--- src/rtl/uart_rx_if.sv ---
// uart_rx_if: receive-side byte handshake between uart_rx and its consumer.
//   rx_data   : received byte, stable while rx_valid=1
//   rx_valid  : holding register full
//   rx_ready  : consumer accepts the byte when rx_valid & rx_ready
//   frame_err : one-cycle pulse, stop bit sampled low
//   overrun   : one-cycle pulse, byte completed while holding register full
//   busy      : receiver state machine not idle
// master = receiver side, slave = consumer side.
interface uart_rx_if;
    logic [7:0] rx_data;
    logic       rx_valid;
    logic       rx_ready;
    logic       frame_err;
    logic       overrun;
    logic       busy;

    modport master (
        output rx_data, rx_valid, frame_err, overrun, busy,
        input  rx_ready
    );

    modport slave (
        input  rx_data, rx_valid, frame_err, overrun, busy,
        output rx_ready
    );
endinterface

--- src/rtl/uart_rx.sv ---
// uart_rx: 8N1 UART receiver, 115200 baud, 16x oversampling from a
// phase-accumulator tick in the clock50 domain, 3-sample majority vote
// per bit, single-entry holding register with valid/ready handshake.
//   clock50 : 50 MHz system clock, rising edge
//   rst_n   : asynchronous active-low reset
//   rx      : serial line, idle high, asynchronous to clock50
//   bus     : uart_rx_if.master (rx_data, rx_valid, rx_ready,
//             frame_err, overrun, busy)
module uart_rx #(
    parameter int unsigned ACC_WIDTH = 16,
    parameter int unsigned ACC_INC   = 2416,
    parameter int unsigned OVS       = 16
) (
    input  logic      clock50,
    input  logic      rst_n,
    input  logic      rx,
    uart_rx_if.master bus
);
    localparam int unsigned AW1 = ACC_WIDTH + 1;
    localparam int unsigned TW  = $clog2(OVS);
    localparam logic [TW-1:0] T7 = TW'(7);
    localparam logic [TW-1:0] T8 = TW'(8);
    localparam logic [TW-1:0] T9 = TW'(9);
    localparam logic [TW-1:0] TL = TW'(OVS - 1);

    typedef enum logic [1:0] {IDLE, START, DATA, STOP} state_t;

    // baud tick: carry out of the phase accumulator
    logic [ACC_WIDTH-1:0] acc;
    logic [ACC_WIDTH:0]   acc_sum;
    logic                 tick;

    assign acc_sum = {1'b0, acc} + AW1'(ACC_INC);
    assign tick    = acc_sum[ACC_WIDTH];

    always_ff @(posedge clock50 or negedge rst_n) begin
        if (!rst_n) acc <= '0;
        else        acc <= acc_sum[ACC_WIDTH-1:0];
    end

    logic rx_m, rx_s;

    always_ff @(posedge clock50 or negedge rst_n) begin
        if (!rst_n) begin
            rx_m <= 1'b1;
            rx_s <= 1'b1;
        end else begin
            rx_m <= rx;
            rx_s <= rx_m;
        end
    end

    state_t        state, state_n;
    logic [TW-1:0] tcnt, tcnt_n;
    logic [2:0]    bitidx, bitidx_n;
    logic [7:0]    shreg, shreg_n;
    logic          s7, s7_n, s8, s8_n;
    logic          armed, armed_n;
    logic          commit, commit_n;
    logic          stop_ok, stop_ok_n;
    logic          vote;

    // majority of samples at ticks 7, 8 and the live sample at tick 9
    assign vote = (s7 & s8) | (s7 & rx_s) | (s8 & rx_s);

    always_ff @(posedge clock50 or negedge rst_n) begin
        if (!rst_n) begin
            state   <= IDLE;
            tcnt    <= '0;
            bitidx  <= '0;
            shreg   <= '0;
            s7      <= 1'b1;
            s8      <= 1'b1;
            armed   <= 1'b1;
            commit  <= 1'b0;
            stop_ok <= 1'b0;
        end else begin
            state   <= state_n;
            tcnt    <= tcnt_n;
            bitidx  <= bitidx_n;
            shreg   <= shreg_n;
            s7      <= s7_n;
            s8      <= s8_n;
            armed   <= armed_n;
            commit  <= commit_n;
            stop_ok <= stop_ok_n;
        end
    end

    always_comb begin
        state_n   = state;
        tcnt_n    = tcnt;
        bitidx_n  = bitidx;
        shreg_n   = shreg;
        s7_n      = s7;
        s8_n      = s8;
        // a low stop bit disarms start detection until the line is seen high
        armed_n   = armed | rx_s;
        commit_n  = 1'b0;
        stop_ok_n = stop_ok;

        if (state != IDLE && tick) begin
            tcnt_n = tcnt + 1'b1;
            if (tcnt == T7) s7_n = rx_s;
            if (tcnt == T8) s8_n = rx_s;
        end

        unique case (state)
            IDLE: begin
                if (!rx_s && armed) begin
                    state_n = START;
                    tcnt_n  = '0;
                end
            end
            START: begin
                if (tick) begin
                    if (tcnt == T9 && vote) state_n = IDLE;
                    if (tcnt == TL) begin
                        state_n  = DATA;
                        tcnt_n   = '0;
                        bitidx_n = '0;
                    end
                end
            end
            DATA: begin
                if (tick) begin
                    if (tcnt == T9) shreg_n = {vote, shreg[7:1]};
                    if (tcnt == TL) begin
                        tcnt_n = '0;
                        if (bitidx == 3'd7) state_n  = STOP;
                        else                bitidx_n = bitidx + 3'd1;
                    end
                end
            end
            STOP: begin
                // commit at the stop-bit vote so back-to-back frames are caught
                if (tick && tcnt == T9) begin
                    state_n   = IDLE;
                    commit_n  = 1'b1;
                    stop_ok_n = vote;
                    if (!vote) armed_n = 1'b0;
                end
            end
            default: state_n = IDLE;
        endcase
    end

    // holding register state after this cycle's accept
    logic valid_keep;
    assign valid_keep = bus.rx_valid & ~bus.rx_ready;

    always_ff @(posedge clock50 or negedge rst_n) begin
        if (!rst_n) begin
            bus.rx_data   <= '0;
            bus.rx_valid  <= 1'b0;
            bus.frame_err <= 1'b0;
            bus.overrun   <= 1'b0;
        end else begin
            bus.rx_valid  <= valid_keep;
            bus.frame_err <= 1'b0;
            bus.overrun   <= 1'b0;
            if (commit) begin
                if (!stop_ok) begin
                    bus.frame_err <= 1'b1;
                end else if (!valid_keep) begin
                    bus.rx_data  <= shreg;
                    bus.rx_valid <= 1'b1;
                end else begin
                    bus.overrun <= 1'b1;
                end
            end
        end
    end

    assign bus.busy = (state != IDLE);
endmodule

--- src/flat_wrapper.sv ---
// flat-port wrapper written by rule: the top's interface ports become plain ports
module uart_rx_flat 
#(
    parameter int unsigned ACC_WIDTH = 16,
    parameter int unsigned ACC_INC   = 2416,
    parameter int unsigned OVS       = 16
)
  (clock50, rst_n, rx, bus_rx_data, bus_rx_valid, bus_frame_err, bus_overrun, bus_busy, bus_rx_ready);
  uart_rx_if bus_i ();
  input  logic clock50;
  input  logic rst_n;
  input  logic rx;
  output wire logic [$bits(bus_i.rx_data)-1:0] bus_rx_data;
  output wire logic [$bits(bus_i.rx_valid)-1:0] bus_rx_valid;
  output wire logic [$bits(bus_i.frame_err)-1:0] bus_frame_err;
  output wire logic [$bits(bus_i.overrun)-1:0] bus_overrun;
  output wire logic [$bits(bus_i.busy)-1:0] bus_busy;
  input wire logic [$bits(bus_i.rx_ready)-1:0] bus_rx_ready;
  assign bus_rx_data = bus_i.rx_data;
  assign bus_rx_valid = bus_i.rx_valid;
  assign bus_frame_err = bus_i.frame_err;
  assign bus_overrun = bus_i.overrun;
  assign bus_busy = bus_i.busy;
  assign bus_i.rx_ready = bus_rx_ready;
  uart_rx #(.ACC_WIDTH(ACC_WIDTH), .ACC_INC(ACC_INC), .OVS(OVS)) u_core (.clock50(clock50), .rst_n(rst_n), .rx(rx), .bus(bus_i));
endmodule
--- config.mk ---
export PLATFORM = ihp-sg13g2
export DESIGN_NAME = uart_rx_flat
export DESIGN_NICKNAME = d
export VERILOG_FILES = /design/src/rtl/uart_rx_if.sv /design/src/rtl/uart_rx.sv /design/src/flat_wrapper.sv
export SDC_FILE = /design/constraint.sdc
export NUM_CORES = 1
export LEC_CHECK = 0
export BUFFER_PORTS_ARGS = -buffer_cell sg13g2_buf_2
export CAP_MARGIN = 10
export CORE_UTILIZATION = 45
export CTS_CLUSTER_SIZE = 4
export DETAILED_ROUTE_END_ITERATION = 6
export PLACE_DENSITY = 0.74
export SLEW_MARGIN = 20
export SYNTH_ARGS = -nofsm -noshare
export SYNTH_HDL_FRONTEND = slang
export SYNTH_SLANG_ARGS = --single-unit
--- constraint.sdc ---
create_clock -name clock50 -period 1.71 [get_ports clock50]
set_input_delay 0 -clock clock50 [delete_from_list [all_inputs] [get_ports clock50]]
set_output_delay 0 -clock clock50 [all_outputs]
set_load 0.02 [all_outputs]
--- ihp-sg13g2_excerpts/config.mk ---
# Excerpt of ihp-sg13g2/config.mk
# A value set with ?= is a default, which the design's own settings replace.
export DONT_USE_CELLS += \
sg13g2_lgcp_1 \
sg13g2_sighold \
sg13g2_slgcp_1 \
sg13g2_dfrbp_2
export IO_PLACER_V ?= Metal2
export IO_PLACER_H ?= Metal3
export CORE_MARGIN ?= 17.5
export PLACE_DENSITY ?= 0.65
export MIN_ROUTING_LAYER    ?= Metal2
export MAX_ROUTING_LAYER    ?= Metal5
--- ihp-sg13g2_excerpts/tech.lef ---
# Excerpt of ihp-sg13g2/lef/sg13g2_tech.lef
LAYER Metal1
  TYPE ROUTING ;
  DIRECTION HORIZONTAL ;
  PITCH 0.42 ;
  WIDTH 0.16 ;
END Metal1
LAYER Metal2
  TYPE ROUTING ;
  DIRECTION VERTICAL ;
  PITCH 0.48 ;
  WIDTH 0.20 ;
END Metal2
LAYER Metal3
  TYPE ROUTING ;
  DIRECTION HORIZONTAL ;
  PITCH 0.42 ;
  WIDTH 0.20 ;
END Metal3
LAYER Metal4
  TYPE ROUTING ;
  DIRECTION VERTICAL ;
  PITCH 0.48 ;
  WIDTH 0.20 ;
END Metal4
LAYER Metal5
  TYPE ROUTING ;
  DIRECTION HORIZONTAL ;
  PITCH 0.42 ;
  WIDTH 0.20 ;
END Metal5
# Excerpt of ihp-sg13g2/lef/sg13g2_stdcell.lef
SITE CoreSite
  CLASS CORE ;
  SIZE 0.48 BY 3.78 ;
END CoreSite
--- ihp-sg13g2_excerpts/setRC.tcl ---
# Excerpt of ihp-sg13g2/setRC.tcl
# kohm/um and pF/um, for estimates until the routed wires are extracted.
set_layer_rc -layer Metal2 -resistance 2.53519E-03 -capacitance 1.69121E-04
set_layer_rc -layer Metal3 -resistance 1.54329E-03 -capacitance 1.82832E-04
set_layer_rc -layer Metal4 -resistance 6.31424E-04 -capacitance 1.66454E-04
set_layer_rc -layer Metal5 -resistance 6.84051E-04 -capacitance 8.57431E-05
set_wire_rc -signal -resistance 2.07259E-03 -capacitance 1.73072E-04
set_wire_rc -clock -resistance 2.48603E-03 -capacitance 1.44812E-04
--- ihp-sg13g2_excerpts/cells.lib ---
/* Excerpt of the cell library that the flow read, with its values unchanged. Cells: for some kinds
   of gate, the type with the most instances after synthesis (run 1). It also covers part of the
   worst setup path after synthesis (run 1). Delay tables are given for some arcs of that path, cut
   to the rows and columns near its slews and loads. Of an arc's conditions, only those that set its
   delay on the path are kept. Further tables are examples, with their first few index points only.
   Everything else is left out. */
/* ihp-sg13g2/lib/sg13g2_stdcell_typ_1p20V_25C.lib */
library (sg13g2_stdcell_typ_1p20V_25C) {
  delay_model : table_lookup;
  capacitive_load_unit (1,pf);
  leakage_power_unit : "1pW";
  time_unit : "1ns";
  voltage_unit : "1V";
  nom_temperature : 25;
  nom_voltage : 1.2;
  operating_conditions (sg13g2_stdcell_typ_1p20V_25C) {
    process : 1;
    temperature : 25;
    voltage : 1.2;
  }
  lu_table_template (TIMING_DELAY_7x7ds1) {
    variable_1 : input_net_transition;
    variable_2 : total_output_net_capacitance;
  }
  power_lut_template (passive_POWER_7x1ds1) {
    variable_1 : input_transition_time;
  }
  cell (sg13g2_a221oi_1) {
    area : 14.5152;
    pin (Y) {
      direction : "output";
      function : "!((A1*A2)+(B1*B2)+C1)";
      timing () {
        related_pin : "B2";
        timing_sense : negative_unate;
        timing_type : combinational;
        when : "(A1 * !A2 * B1 * !C1)";
        cell_fall (TIMING_DELAY_7x7ds1) {
          index_1 ("0.0186, 0.0966");
          index_2 ("0.001, 0.0234");
          values ( \
            "0.0498867, 0.144557", \
            "0.0800068, 0.18212" \
          );
        }
      }
    }
    pin (A1) {
      direction : "input";
      capacitance : 0.00296655;
    }
    pin (A2) {
      direction : "input";
      capacitance : 0.00300247;
    }
    pin (B1) {
      direction : "input";
      capacitance : 0.00292453;
    }
    pin (B2) {
      direction : "input";
      capacitance : 0.00302059;
    }
    pin (C1) {
      direction : "input";
      capacitance : 0.0028559;
    }
  }
  cell (sg13g2_and3_1) {
    area : 12.7008;
    pin (X) {
      direction : "output";
      function : "(A*B*C)";
      timing () {
        related_pin : "B";
        timing_sense : positive_unate;
        timing_type : combinational;
        cell_rise (TIMING_DELAY_7x7ds1) {
          index_1 ("0.0186, 0.0966");
          index_2 ("0.001, 0.0234, 0.039");
          values ( \
            "0.0991048, 0.174572, 0.218677", \
            "0.129781, 0.205969, 0.250111" \
          );
        }
      }
    }
    pin (A) {
      direction : "input";
      capacitance : 0.00253572;
    }
    pin (B) {
      direction : "input";
      capacitance : 0.00251441;
    }
    pin (C) {
      direction : "input";
      capacitance : 0.00252248;
    }
  }
  cell (sg13g2_buf_4) {
    area : 14.5152;
    pin (X) {
      direction : "output";
      function : "A";
      timing () {
        related_pin : "A";
        timing_sense : positive_unate;
        timing_type : combinational;
        cell_fall (TIMING_DELAY_7x7ds1) {
          index_1 ("0.0186, 0.0966, 0.174");
          index_2 ("0.001, 0.0936");
          values ( \
            "0.0624446, 0.126646", \
            "0.0998451, 0.165055", \
            "0.124525, 0.191821" \
          );
        }
      }
    }
    pin (A) {
      direction : "input";
      capacitance : 0.00370215;
    }
  }
  cell (sg13g2_dfrbpq_1) {
    area : 48.9888;
    cell_leakage_power : 510.516;
    pin (Q) {
      direction : "output";
      function : "IQ";
      timing () {
        related_pin : "CLK";
        timing_sense : non_unate;
        timing_type : rising_edge;
        cell_rise (TIMING_DELAY_7x7ds1) {
          index_1 ("0.0186, 0.0966");
          index_2 ("0.001, 0.0234");
          values ( \
            "0.156312, 0.221556", \
            "0.193883, 0.259702" \
          );
        }
      }
    }
    pin (CLK) {
      direction : "input";
      capacitance : 0.00276968;
      internal_power () {
        rise_power (passive_POWER_7x1ds1) {
          index_1 ("0.0186, 0.0966, 0.174");
          values ( \
            "0.0110468, 0.0106605, 0.0106869" \
          );
        }
      }
    }
    pin (D) {
      direction : "input";
      capacitance : 0.00141962;
    }
    pin (RESET_B) {
      direction : "input";
      capacitance : 0.00508666;
    }
    ff (IQ,IQN) {
      clear : "RESET_B'";
      clocked_on : "CLK";
      next_state : "D";
    }
  }
  cell (sg13g2_mux2_1) {
    area : 18.144;
    cell_leakage_power : 246.339;
    pin (X) {
      direction : "output";
      function : "(!S*A0)+(S*A1)";
      timing () {
        related_pin : "S";
        timing_sense : negative_unate;
        timing_type : combinational;
        when : "(A0 * !A1)";
        cell_fall (TIMING_DELAY_7x7ds1) {
          index_1 ("0.3294, 0.6408, 1.263");
          index_2 ("0.001, 0.0234");
          values ( \
            "0.223782, 0.289763", \
            "0.268417, 0.334422", \
            "0.330238, 0.396961" \
          );
        }
      }
    }
    pin (A0) {
      direction : "input";
      capacitance : 0.00278055;
    }
    pin (A1) {
      direction : "input";
      capacitance : 0.00288461;
    }
    pin (S) {
      direction : "input";
      capacitance : 0.00505031;
    }
  }
  cell (sg13g2_nor2_1) {
    area : 7.2576;
    cell_leakage_power : 82.9235;
    pin (Y) {
      direction : "output";
      function : "!(A+B)";
    }
    pin (A) {
      direction : "input";
      capacitance : 0.00304068;
    }
    pin (B) {
      direction : "input";
      capacitance : 0.00291906;
    }
  }
  cell (sg13g2_nor4_2) {
    area : 21.7728;
    pin (Y) {
      direction : "output";
      function : "!(A+B+C+D)";
      timing () {
        related_pin : "C";
        timing_sense : negative_unate;
        timing_type : combinational;
        cell_rise (TIMING_DELAY_7x7ds1) {
          index_1 ("0.0186, 0.0966");
          index_2 ("0.001, 0.0468");
          values ( \
            "0.0914896, 0.366506", \
            "0.115165, 0.392629" \
          );
        }
      }
    }
    pin (A) {
      direction : "input";
      capacitance : 0.00575888;
    }
    pin (B) {
      direction : "input";
      capacitance : 0.00571716;
    }
    pin (C) {
      direction : "input";
      capacitance : 0.00567206;
    }
    pin (D) {
      direction : "input";
      capacitance : 0.00553397;
    }
  }
  cell (sg13g2_xnor2_1) {
    area : 14.5152;
    cell_leakage_power : 194.767;
    pin (Y) {
      direction : "output";
      function : "!(A^B)";
    }
    pin (A) {
      direction : "input";
      capacitance : 0.00562179;
    }
    pin (B) {
      direction : "input";
      capacitance : 0.00508831;
    }
  }
}
# Word-level counts from Yosys, hierarchy flattened
# Index checks and enable logic that the tools add are counted.
# op_classes
add_sub_neg	3
mux	32
bitwise	9
eq_ne	17
n_reduce_logical	16
# ops
cell	count
$add A16 B12 Y17 const B	1
$mux W2	8
$mux W4	4
$mux W3	5
$ne A2 B1 Y1 const B	7
$eq A4 B4 Y1 const B	3
$mux W1	12
$pmux W2 S4	1
$pmux W4 S2	1
$reduce_and A7 Y1	1
$pmux W3 S2	1
$reduce_and A2 Y1	3
$reduce_and A3 Y1	2
$reduce_and A6 Y1	1
$add A4 B1 Y4 const B	1
$and A1 B1 Y1	4
$eq A2 B2 Y1 const B	2
$eq A4 B3 Y1 const B	1
$logic_and A1 B1 Y1	4
$reduce_bool A2 Y1	2
$add A3 B1 Y3 const B	1
$eq A3 B3 Y1 const B	1
$ne A3 B1 Y1 const B	1
$or A1 B1 Y1	3
6 further kinds	7
# totals
in_bits	4
regBits	51

# Logic depth before layout (Yosys ltp)
# Gate-level depths: netlist (run 1).
# depth
ltp_word	8
ltp_mapped	6
ltp_nobuf	5

# Worst setup path before layout (run 1)
# No wires, ideal clock.
# synth_path
kind	flip-flop to flip-flop
start	register u_core.acc[9]
end	register u_core.shreg[0]
path_stages_with_launch	6
setup_ps	122
path_buffers	1
slack_ps	490
arrival_ps	1098
synth_period_minus_slack_ps	1220
cell_sequence	dfrbpq_1 > and3_1 > a221oi_1 > buf_4 > nor4_2 > mux2_1
# synth_between
elab_chain_len	2
# synth_rtl
element	line	rtl
from (decl)	uart_rx.sv:29	logic [ACC_WIDTH-1:0] acc;
from (signal assigned)	uart_rx.sv:38	else acc <= acc_sum[ACC_WIDTH-1:0];
$add A16 B12 Y17	uart_rx.sv:33	assign acc_sum = {1'b0, acc} + AW1'(ACC_INC);
$reduce_and A3 Y1 (no source line)	n/a	
to (signal assigned)	uart_rx.sv:81	shreg <= shreg_n;
to (decl)	uart_rx.sv:56	logic [7:0] shreg, shreg_n;
# Every way passes these cells.
# A chain may end at the register's enable or synchronous reset.

# Final worst setup path (run 1)
# layout_path
start	register u_core.acc[5]
end	register u_core.state[0]
# layout_between
elab_chain_len	4
elab_cells_between_ends	6
cone_classes	add/sub (1); eq/ne (3); reduce/logical (2)
# layout_rtl
element	line	rtl
$add A16 B12 Y17 *	uart_rx.sv:33	
$logic_and A1 B1 Y1	uart_rx.sv:137	if (tick && tcnt == T9) begin
$ne A2 B1 Y1 (no source line)	n/a	
$reduce_and A7 Y1 (no source line) *	n/a	
to (signal assigned)	uart_rx.sv:78	state <= state_n;
to (decl)	uart_rx.sv:53	state_t state, state_n;
# Every way passes the cells marked *; elsewhere a longest branch is shown, timed or not.

# The excerpt's cells in the synthesized netlist (run 1)
# synth_cells_by_type
lib_cell	count	area_um2
dfrbpq_1	47	2302.5
mux2_1	18	326.6
xnor2_1	10	145.2
nor2_1	10	72.6
a221oi_1	2	29.0
buf_4	2	29.0
nor4_2	1	21.8
and3_1	1	12.7
other types (24)	76	736.6
total	167	3675.9

# Slew, load and delay along the worst setup path after synthesis (run 1)
# No wires, ideal clock.
# synth_launch
kind	flip-flop to flip-flop
launch_clock_arrival_ns	0.0000
# synth_path_arcs
lib_cell	arc	edge_in_out	in_slew_ns	output_load_pF	arc_delay_ns
dfrbpq_1	CLK->Q	rise->rise	0.0000	0.0139	0.1848
and3_1	B->X	rise->rise	0.0667	0.0031	0.1251
a221oi_1	B2->Y	rise->fall	0.0334	0.0090	0.0898
buf_4	A->X	fall->fall	0.1024	0.0342	0.1252
nor4_2	C->Y	fall->rise	0.0429	0.0408	0.3384
mux2_1	S->X	rise->fall	0.3962	0.0014	0.2346
# synth_capture
arrival_ns	1.0979
required_ns	1.5879
slack_ns	0.4900

==> results.yml, run 1 <==
outcome:
  status: "completed"
timing:
  slew_headroom: 0.805
  worstMarginPinSlew_ps: 490
  drv_fanout: 0
  final_hold_viol_count: 0
  setup_tns_ps: 0
  finalCritPeriodShare: 0.845
  setup_viol: 0
  timing.final.crit_period_ps: 1450
  postLayoutSetupSlackWorst_ps: 265
  grt_setup_unrepaired: "false"
  fmax_mhz: 692
  finClkSkew_ps: 3.82
  maxSlewViolCount: 0
critical_path:
  path_max_fanout: 7
  critical_path.top_delay_family: "compound AO/OA/AOI/OAI gates"
  worstSetupPathType: "reg2reg"
  setup.worst_path.start_class: "flip-flop"
  worstPathArrival_ps: 1560
  critPathMaxStageDelay_ps: 360
  crit_slowest_cell: "a221oi_1"
  crit_top_cell: "a21o_1"
  worst_setup_path_end_kind: "flip-flop"
  crit_chain: "or3_2 -> a221oi_1 -> buf_1 -> nor4_1 -> a21o_1 -> a21o_1"
  cp_num_buf_inv: 1
  critPathRequiredTime_ps: 1830
hold_path:
  hp-class: "reg2reg"
synthesis:
  yosysTopAreaCell: "dfrbpq_1"
  synth_cell_types: 32
  synth_nets: 171
  synth_seq_cells: 47
  avgSynthCellArea_um2: 22.0
  synth.area.top_cells: "dfrbpq_1, mux2_1, xnor2_1"
  syn_area_mm2: 0.00368
  ys_seq_area_frac: 0.626
  yosys.area.top_type_share: 0.626
  yosys_warnings: 1
  syn_inst: 167
clock_tree:
  numCtsBuffers: 9
  cts_tree: "done"
  clockRootBuffer: "buf_4"
  cts_max_level: 3
  clk_pin_slew_worst_paths_ps: 50
  clock_sinks: 47
  clk_latency_ps: 230
  post_cts_resized: 0
  clock_path_buffers: 2
routing:
  antenna_left: 0
  first_pass_iters: 4
  drc: 0
  wirelength_um: 4520
  vias: 1255
  routed_via_density: 6.21
  wl_per_cell_um: 22.4
  wl_metal4_um: 48
  dr_wl_metal3_um: 2100
  wirelength_metal2_um: 2370
  drt_iter0_drc: 51
global_routing:
  grt_pass1_wl_um: 7500
  globalRoute.totalOverflow: 0
  antenna_found_initial: 0
  grt_pass1_vias: 1267
  grt_usage: 0.0435
  grt_max_degree: 9
die:
  coreArea_mm2: 0.00780
  dieArea_mm2: 0.0157
  initial_core_util: 0.471
  fp.dieW_um: 125
  rows: 23
  num_tap_cells: 0
  die_y_um: 125
  ioPinCount: 16
final_layout:
  mostFrequentLayoutCells: "dfrbpq_1, mux2_1, buf_2"
  area_growth_pct: 9.28
  mostFrequentLayoutCell: "dfrbpq_1"
  fill_cells: 429
  n_antenna_cell: 0
  nets: 207
  fin_util: 0.515
  drive_gt1_frac: 0.149
placed_design:
  gp_congestion: 0.452
  dp_slack_ps: 290
  numPortBuffers: 15
  hpwl_um: 3310
pwr:
  switchingPower_mw: 0.252
  switching_share: 0.131
  power_frac_seq: 0.765
  power_density_mw_per_mm2: 480
  pwr-share-comb: 0.020
  power_mw: 1.93
  clkPwrFrac: 0.214
  vdd_drop_max_v: 0.00314
  intPower_mw: 1.68
  total_leakage_power_nw: 256
run:
  max_cap_violations: 0
power groups by stage:
stage / logic, mW / registers [mW] / clock network [mW]
final: 0.0392 / 1.48 / 0.413
after detailed placement: 0.0354 / 1.50 / 0
after global routing: 0.0437 / 1.48 / 0.478
after CTS: 0.0402 / 1.48 / 0.429
after floorplan: 0.0130 / 1.49 / 0
after global placement: 0.0352 / 1.49 / 0
metrics by stage:
step,hold WS (ps),instances,area [µm²]
after floorplan,50.8,167,3680
after global placement,109,189,3830
after detailed placement,111,189,3830
after CTS,200,202,4020
after global routing,209,202,4020
final,198,202,4020
path summary, 6_finish.rpt:
kind	from	end	slack [ps]	cells past startpoint
setup reg to reg	u_core.acc[5]	u_core.state[0]	260	6
setup / recovery	u_core.acc[5]	u_core.state[0]	260	6
hold / removal	u_core.rx_m	u_core.rx_s	200	0
min in group asynchronous	rst_n	u_core.state[1]	350	2
max in group asynchronous	rst_n	u_core.acc[7]	880	4
hold reg to reg	u_core.rx_m	u_core.rx_s	200	0
final cells by class:
cell class | count | area (µm²) | area share
Clock buffer | 9 | 131 | 0.0325
Clock inverter | 1 | 5.44 | 0.00136
Inverter | 9 | 49.0 | 0.0122
Multi-Input combinational cell | 107 | 1260 | 0.315
Sequential cell | 47 | 2300 | 0.573
Timing Repair Buffer | 29 | 265 | 0.0659
routing by layer:
metal   up-vias  GRT usage  share of wire
Metal3       20     0.0717           0.47
Metal2      551      0.106           0.52
Metal4        0          0          0.011
Metal5        -          0              0
Metal1      684          -              -
kinds of logic after synthesis:
logic type                Yosys count  synth area share
muxes                              18            0.0888
and+or+nand+nor                    57             0.147
buffers and inverters              13            0.0296
DFF                                47             0.626
xor gates and xnor gates           14            0.0553
AOI/OAI and AO/OA                  18            0.0528
what timing repair did:
| item | 4_1_cts | 5_1_grt |
|---|---|---|
| hold buffers | 3 | 0 |
| endpoints found under the setup margin | 0 | 0 |
| endpoints found under the hold margin | 6 | 0 |
| setup buffers | 0 | 0 |
cell usage after synthesis:
cell and instances:
dfrbpq_1 47, mux2_1 18, nor2_1 10, xnor2_1 10, inv_1 9, nand2_1 9, a21oi_1 6, a21o_1 5
nand2b_1 5, nor3_1 5, nand3_1 4, nand4_1 4, nor2b_1 4, nor4_1 4, o21ai_1 4, xor2_1 4
a221oi_1 2, buf_4 2, or2_1 2, a22oi_1 1, and2_1 1, and2_2 1, and3_1 1, and4_1 1
buf_1 1, buf_8 1, nor2_2 1, nor4_2 1, or2_2 1, or3_1 1, or3_2 1, or4_2 1
state kept, by name, summed over array words and instances, names as in the netlist:
register and cells:
u_core.s7 1, u_core.bitidx 3, u_core.rx_m 1, u_core.bus.frame_err 1
u_core.bus.rx_data 8, u_core.stop_ok 1, u_core.bus.rx_valid 1, u_core.tcnt 4
u_core.armed 1, u_core.s8 1, u_core.acc 12, u_core.state 2
u_core.bus.overrun 1, u_core.shreg 8, u_core.rx_s 1, u_core.commit 1
(Power assumes the default switching activity.)
==> run 2, diff against run 1 <==
- PLACE_DENSITY: 0.74 -> 0.77
- clock period: 1.71 -> 1.3 ns (I/O delays scaled with it)
==> results.yml, run 2 (synthesis results as in run 1) <==
global_routing:
  grt_usage: 0.0445
  globalRoute.totalOverflow: 0
  antenna_found_initial: 0
  grt_max_degree: 9
  grt_pass1_wl_um: 7620
  grt_pass1_vias: 1330
critical_path:
  critPathMaxStageDelay_ps: 220
  crit_slowest_cell: "dfrbpq_1"
  r2r_start: "u_core.acc[9]"
  critical_path.top_delay_family: "buffers and inverters"
  path_max_fanout: 8
  cp_num_buf_inv: 3
  worstSetupPathType: "reg2reg"
  worst_setup_path_end_kind: "flip-flop"
  crit_chain: "and3_1 -> a221oi_1 -> buf_2 -> buf_1 -> nor4_2 -> buf_4 -> mux2_1"
  crit_start: "u_core.acc[9]"
  worstPathArrival_ps: 1320
  critPathRequiredTime_ps: 1410
  setup.worst_path.start_class: "flip-flop"
die:
  coreArea_mm2: 0.00780
  fp.dieW_um: 125
  rows: 23
  ioPinCount: 16
  dieArea_mm2: 0.0157
  die_y_um: 125
  initial_core_util: 0.471
  num_tap_cells: 0
routing:
  drc: 0
  wirelength_um: 4550
  routed_via_density: 6.10
  antenna_left: 0
  first_pass_iters: 4
  vias: 1269
  wl_per_cell_um: 21.9
  drt_iter0_drc: 52
final_layout:
  fin_util: 0.522
  fin_cells: 208
  largest_register: "u_core.acc"
  n_antenna_cell: 0
  reg_top3: "u_core.acc (12), u_core.bus.rx_data (8), u_core.shreg (8)"
  largest_register_ffs: 12
  area_growth_pct: 10.8
  fill_cells: 424
  mostFrequentLayoutCell: "dfrbpq_1"
  mostFrequentLayoutCells: "dfrbpq_1, mux2_1, buf_2"
  drive_gt1_frac: 0.163
  nets: 213
timing:
  grt_setup_unrepaired: "false"
  final_hold_viol_count: 0
  slew_headroom: 0.910
  finClkSkew_ps: 4.36
  timing.final.crit_period_ps: 1210
  setup_viol: 0
  maxSlewViolCount: 0
  drv_fanout: 0
  fmax_mhz: 829
  worstMarginPinSlew_ps: 225
  finalCritPeriodShare: 0.928
  setup_tns_ps: 0
  hold_slack_ps: 197
pwr:
  power_density_mw_per_mm2: 623
  vdd_drop_max_v: 0.00767
  total_leakage_power_nw: 254
clock_tree:
  clockRootBuffer: "buf_4"
  cts_tree: "done"
  clock_sinks: 47
  clk_pin_slew_worst_paths_ps: 40
  numCtsBuffers: 9
  clock_path_buffers: 2
  clk_latency_ps: 230
  cts_max_level: 3
hold_path:
  worstHoldStart: "u_core.rx_m"
  hp-class: "reg2reg"
outcome:
  status: "completed"
placed_design:
  place_inst: 192
  gp_congestion: 0.449
  hpwl_um: 3360
  numPortBuffers: 15
run:
  max_cap_violations: 0
run 2: power by group:
group / internal, mW / total [mW] / switching, mW
registers: 1.93 / 1.94 / 0.0131
clock network: 0.256 / 0.542 / 0.286
logic: 0.0201 / 0.0518 / 0.0316
run 2: routing by layer:
metal / track usage / share of wire / wire (µm) / up-vias
Metal1: - / - / - / 700
Metal2: 0.114 / 0.55 / 2490 / 555
Metal3: 0.0696 / 0.44 / 2020 / 14
Metal4: 0 / 0.0090 / 41 / 0
Metal5: 0 / 0 / 0 / -
run 2: path summary, 6_finish.rpt:
check	cells after the start	slack, ps	to
setup / recovery	7	90	u_core.shreg[5]
hold / removal	0	200	u_core.rx_s
min in group asynchronous	2	370	u_core.bitidx[0]
setup reg to reg	7	90	u_core.shreg[5]
max in group asynchronous	4	500	u_core.acc[8]
hold reg to reg	0	200	u_core.rx_s
run 2: final cells by class:
type                       instances  area, µm²  share of cell area
sequential                        47       2300               0.565
timing repair buffer              35        321              0.0788
clock buffer                       9        131              0.0321
multi-input combinational        107       1260               0.310
inverter                           9       49.0              0.0120
clock inverter                     1       5.44             0.00134
run 2: what timing repair did:
| action | CTS | global route |
|---|---|---|
| hold buffers | 2 | 1 |
| setup buffers | 0 | 3 |
| resized for setup | 0 | 2 |
| endpoints found under the hold margin | 3 | 4 |
| setup endpoints to repair | 0 | 4 |
run 2: through the flow:
stage	cell area (µm²)	total power, mW	setup slack (ps)
finish	4070	2.54	93.6
global route	4070	2.62	5.41
CTS	4030	2.56	58.1
detailed placement	3860	2.01	78.3
global placement	3860	2.01	110
floorplan	3680	1.98	80.0
run 2: worst register-to-register path, delay by kind of cell, from the launching register on:
kind | cells | stage delay [ps]
flops | 1 | 220
simple gates | 2 | 260
compound gates | 1 | 70
mux | 1 | 170
buf+inv | 3 | 380
==> run 3, diff against run 2 <==
- CORE_ASPECT_RATIO: not set -> 1.5
- CORE_MARGIN: not set -> 22
- SLEW_MARGIN: 20 -> not set
==> results.yml, run 3 (synthesis results as in run 1) <==
placed_design:
  place_area_mm2: 0.00390
  numPortBuffers: 15
  gp_congestion: 0.498
  place_inst: 198
  hpwl_um: 3790
routing:
  dr_wl_metal3_um: 1920
  first_pass_iters: 3
  wl_metal4_um: 18
  vias: 1267
  wirelength_metal2_um: 3050
  antenna_left: 0
  wl_per_cell_um: 23.7
  drc: 0
  wirelength_um: 4980
  drt_iter0_drc: 61
  routed_via_density: 6.03
clock_tree:
  clock_path_buffers: 2
  clk_pin_slew_worst_paths_ps: 40
  cts_tree: "done"
  postCtsSetupBuffers: 0
  clk_latency_ps: 230
  clock_sinks: 47
  numCtsBuffers: 9
  cts_max_level: 3
  clockRootBuffer: "buf_4"
final_layout:
  area_growth_pct: 11.0
  fill_cells: 466
  mostFrequentLayoutCell: "dfrbpq_1"
  drive_gt1_frac: 0.157
  n_antenna_cell: 0
  largest_register_ffs: 12
  nets: 215
  stdcell_area_mm2: 0.00408
  largest_register: "u_core.acc"
  mostFrequentLayoutCells: "dfrbpq_1, buf_1, mux2_1"
  reg_top3: "u_core.acc (12), u_core.bus.rx_data (8), u_core.shreg (8)"
  fin_cells: 210
critical_path:
  worst_setup_path_end_kind: "flip-flop"
  crit_slowest_cell: "dfrbpq_1"
  crit_start: "u_core.acc[4]"
  path_max_fanout: 8
  crit_chain: "or3_2 -> a221oi_1 -> buf_1 -> buf_1 -> nor3_2 -> nand2b_1 -> mux2_1"
  r2r_start: "u_core.acc[4]"
  critPathMaxStageDelay_ps: 210
  critPathRequiredTime_ps: 1410
  setup.worst_path.start_class: "flip-flop"
  worstPathArrival_ps: 1330
  crit_top_cell: "buf_1"
  worstSetupPathType: "reg2reg"
pwr:
  power_density_mw_per_mm2: 622
  vdd_drop_max_v: 0.00432
  total_leakage_power_nw: 264
die:
  fp.dieW_um: 118
  die_y_um: 155
  dieArea_mm2: 0.0182
  num_tap_cells: 0
  rows: 29
  initial_core_util: 0.457
  coreArea_mm2: 0.00805
  ioPinCount: 16
timing:
  setup_viol: 0
  finalCritPeriodShare: 0.939
  hold_slack_ps: 13.8
  timing.final.crit_period_ps: 1220
  setup_tns_ps: 0
  worstMarginPinSlew_ps: 250
  fmax_mhz: 820
  final_hold_viol_count: 0
  maxSlewViolCount: 0
  grt_setup_unrepaired: "false"
  finClkSkew_ps: 5.26
  drv_fanout: 0
  slew_headroom: 0.900
run:
  max_cap_violations: 0
hold_path:
  hp-class: "in2async"
global_routing:
  grt_pass1_vias: 1324
  antenna_found_initial: 0
  grt_usage: 0.0406
  grt_pass1_wl_um: 8040
  grt_max_degree: 9
  globalRoute.totalOverflow: 0
outcome:
  status: "completed"
## run 3: final timing paths
check | cells past startpoint | slack (ps) | endpoint
min reg2reg | 0 | 200 | u_core.rx_s
min in group clock50 | 0 | 200 | u_core.rx_s
min | 1 | 10 | u_core.acc[8]
max | 7 | 80 | u_core.s7
max in group asynchronous | 3 | 900 | u_core.bus.frame_err
max reg2reg | 7 | 80 | u_core.s7
## run 3: repair_timing
item,CTS,global route
hold endpoints to repair,3,0
endpoints found under the setup margin,0,3
hold buffers,2,0
resized for setup,0,2
## run 3: worst max-delay path: cells and delay by family (launching register included)
kind	cells	cell delay, ps
compound gates	1	130
buf+inv	2	310
flops	1	210
mux	1	150
simple gates	3	310
## run 3: final cells by class
cell class              count  area (µm²)  area share
repair buffers             37         316      0.0774
inverters                   9        49.0      0.0120
clock buffers               9         131      0.0320
multi-input cells         107        1280       0.313
clock inverters             1        5.44     0.00133
flip-flops and latches     47        2300       0.565
## run 3: power by group
part	total, mW	switching [mW]	internal, mW
clock	0.540	0.284	0.256
sequential	1.94	0.0123	1.93
combinational	0.0528	0.0337	0.0191
total	2.54	0.330	2.21
## run 3: through the flow
step	power, mW	worst slack (ps)	util
2_1_floorplan	1.98	80.0	-
3_3_place_gp	2.01	97.8	0.484
3_5_place_dp	2.02	87.3	0.484
4_1_cts	2.56	70.7	0.505
5_1_grt	2.60	5.30	0.507
6_report	2.54	79.8	0.507
## run 3: per-layer routing
layer | track usage | up-vias | part of all wire
Metal5 | 0 | - | 0
Metal4 | 0 | 0 | 0.0036
Metal3 | 0.0541 | 6 | 0.38
Metal2 | 0.117 | 557 | 0.61
Metal1 | - | 704 | -
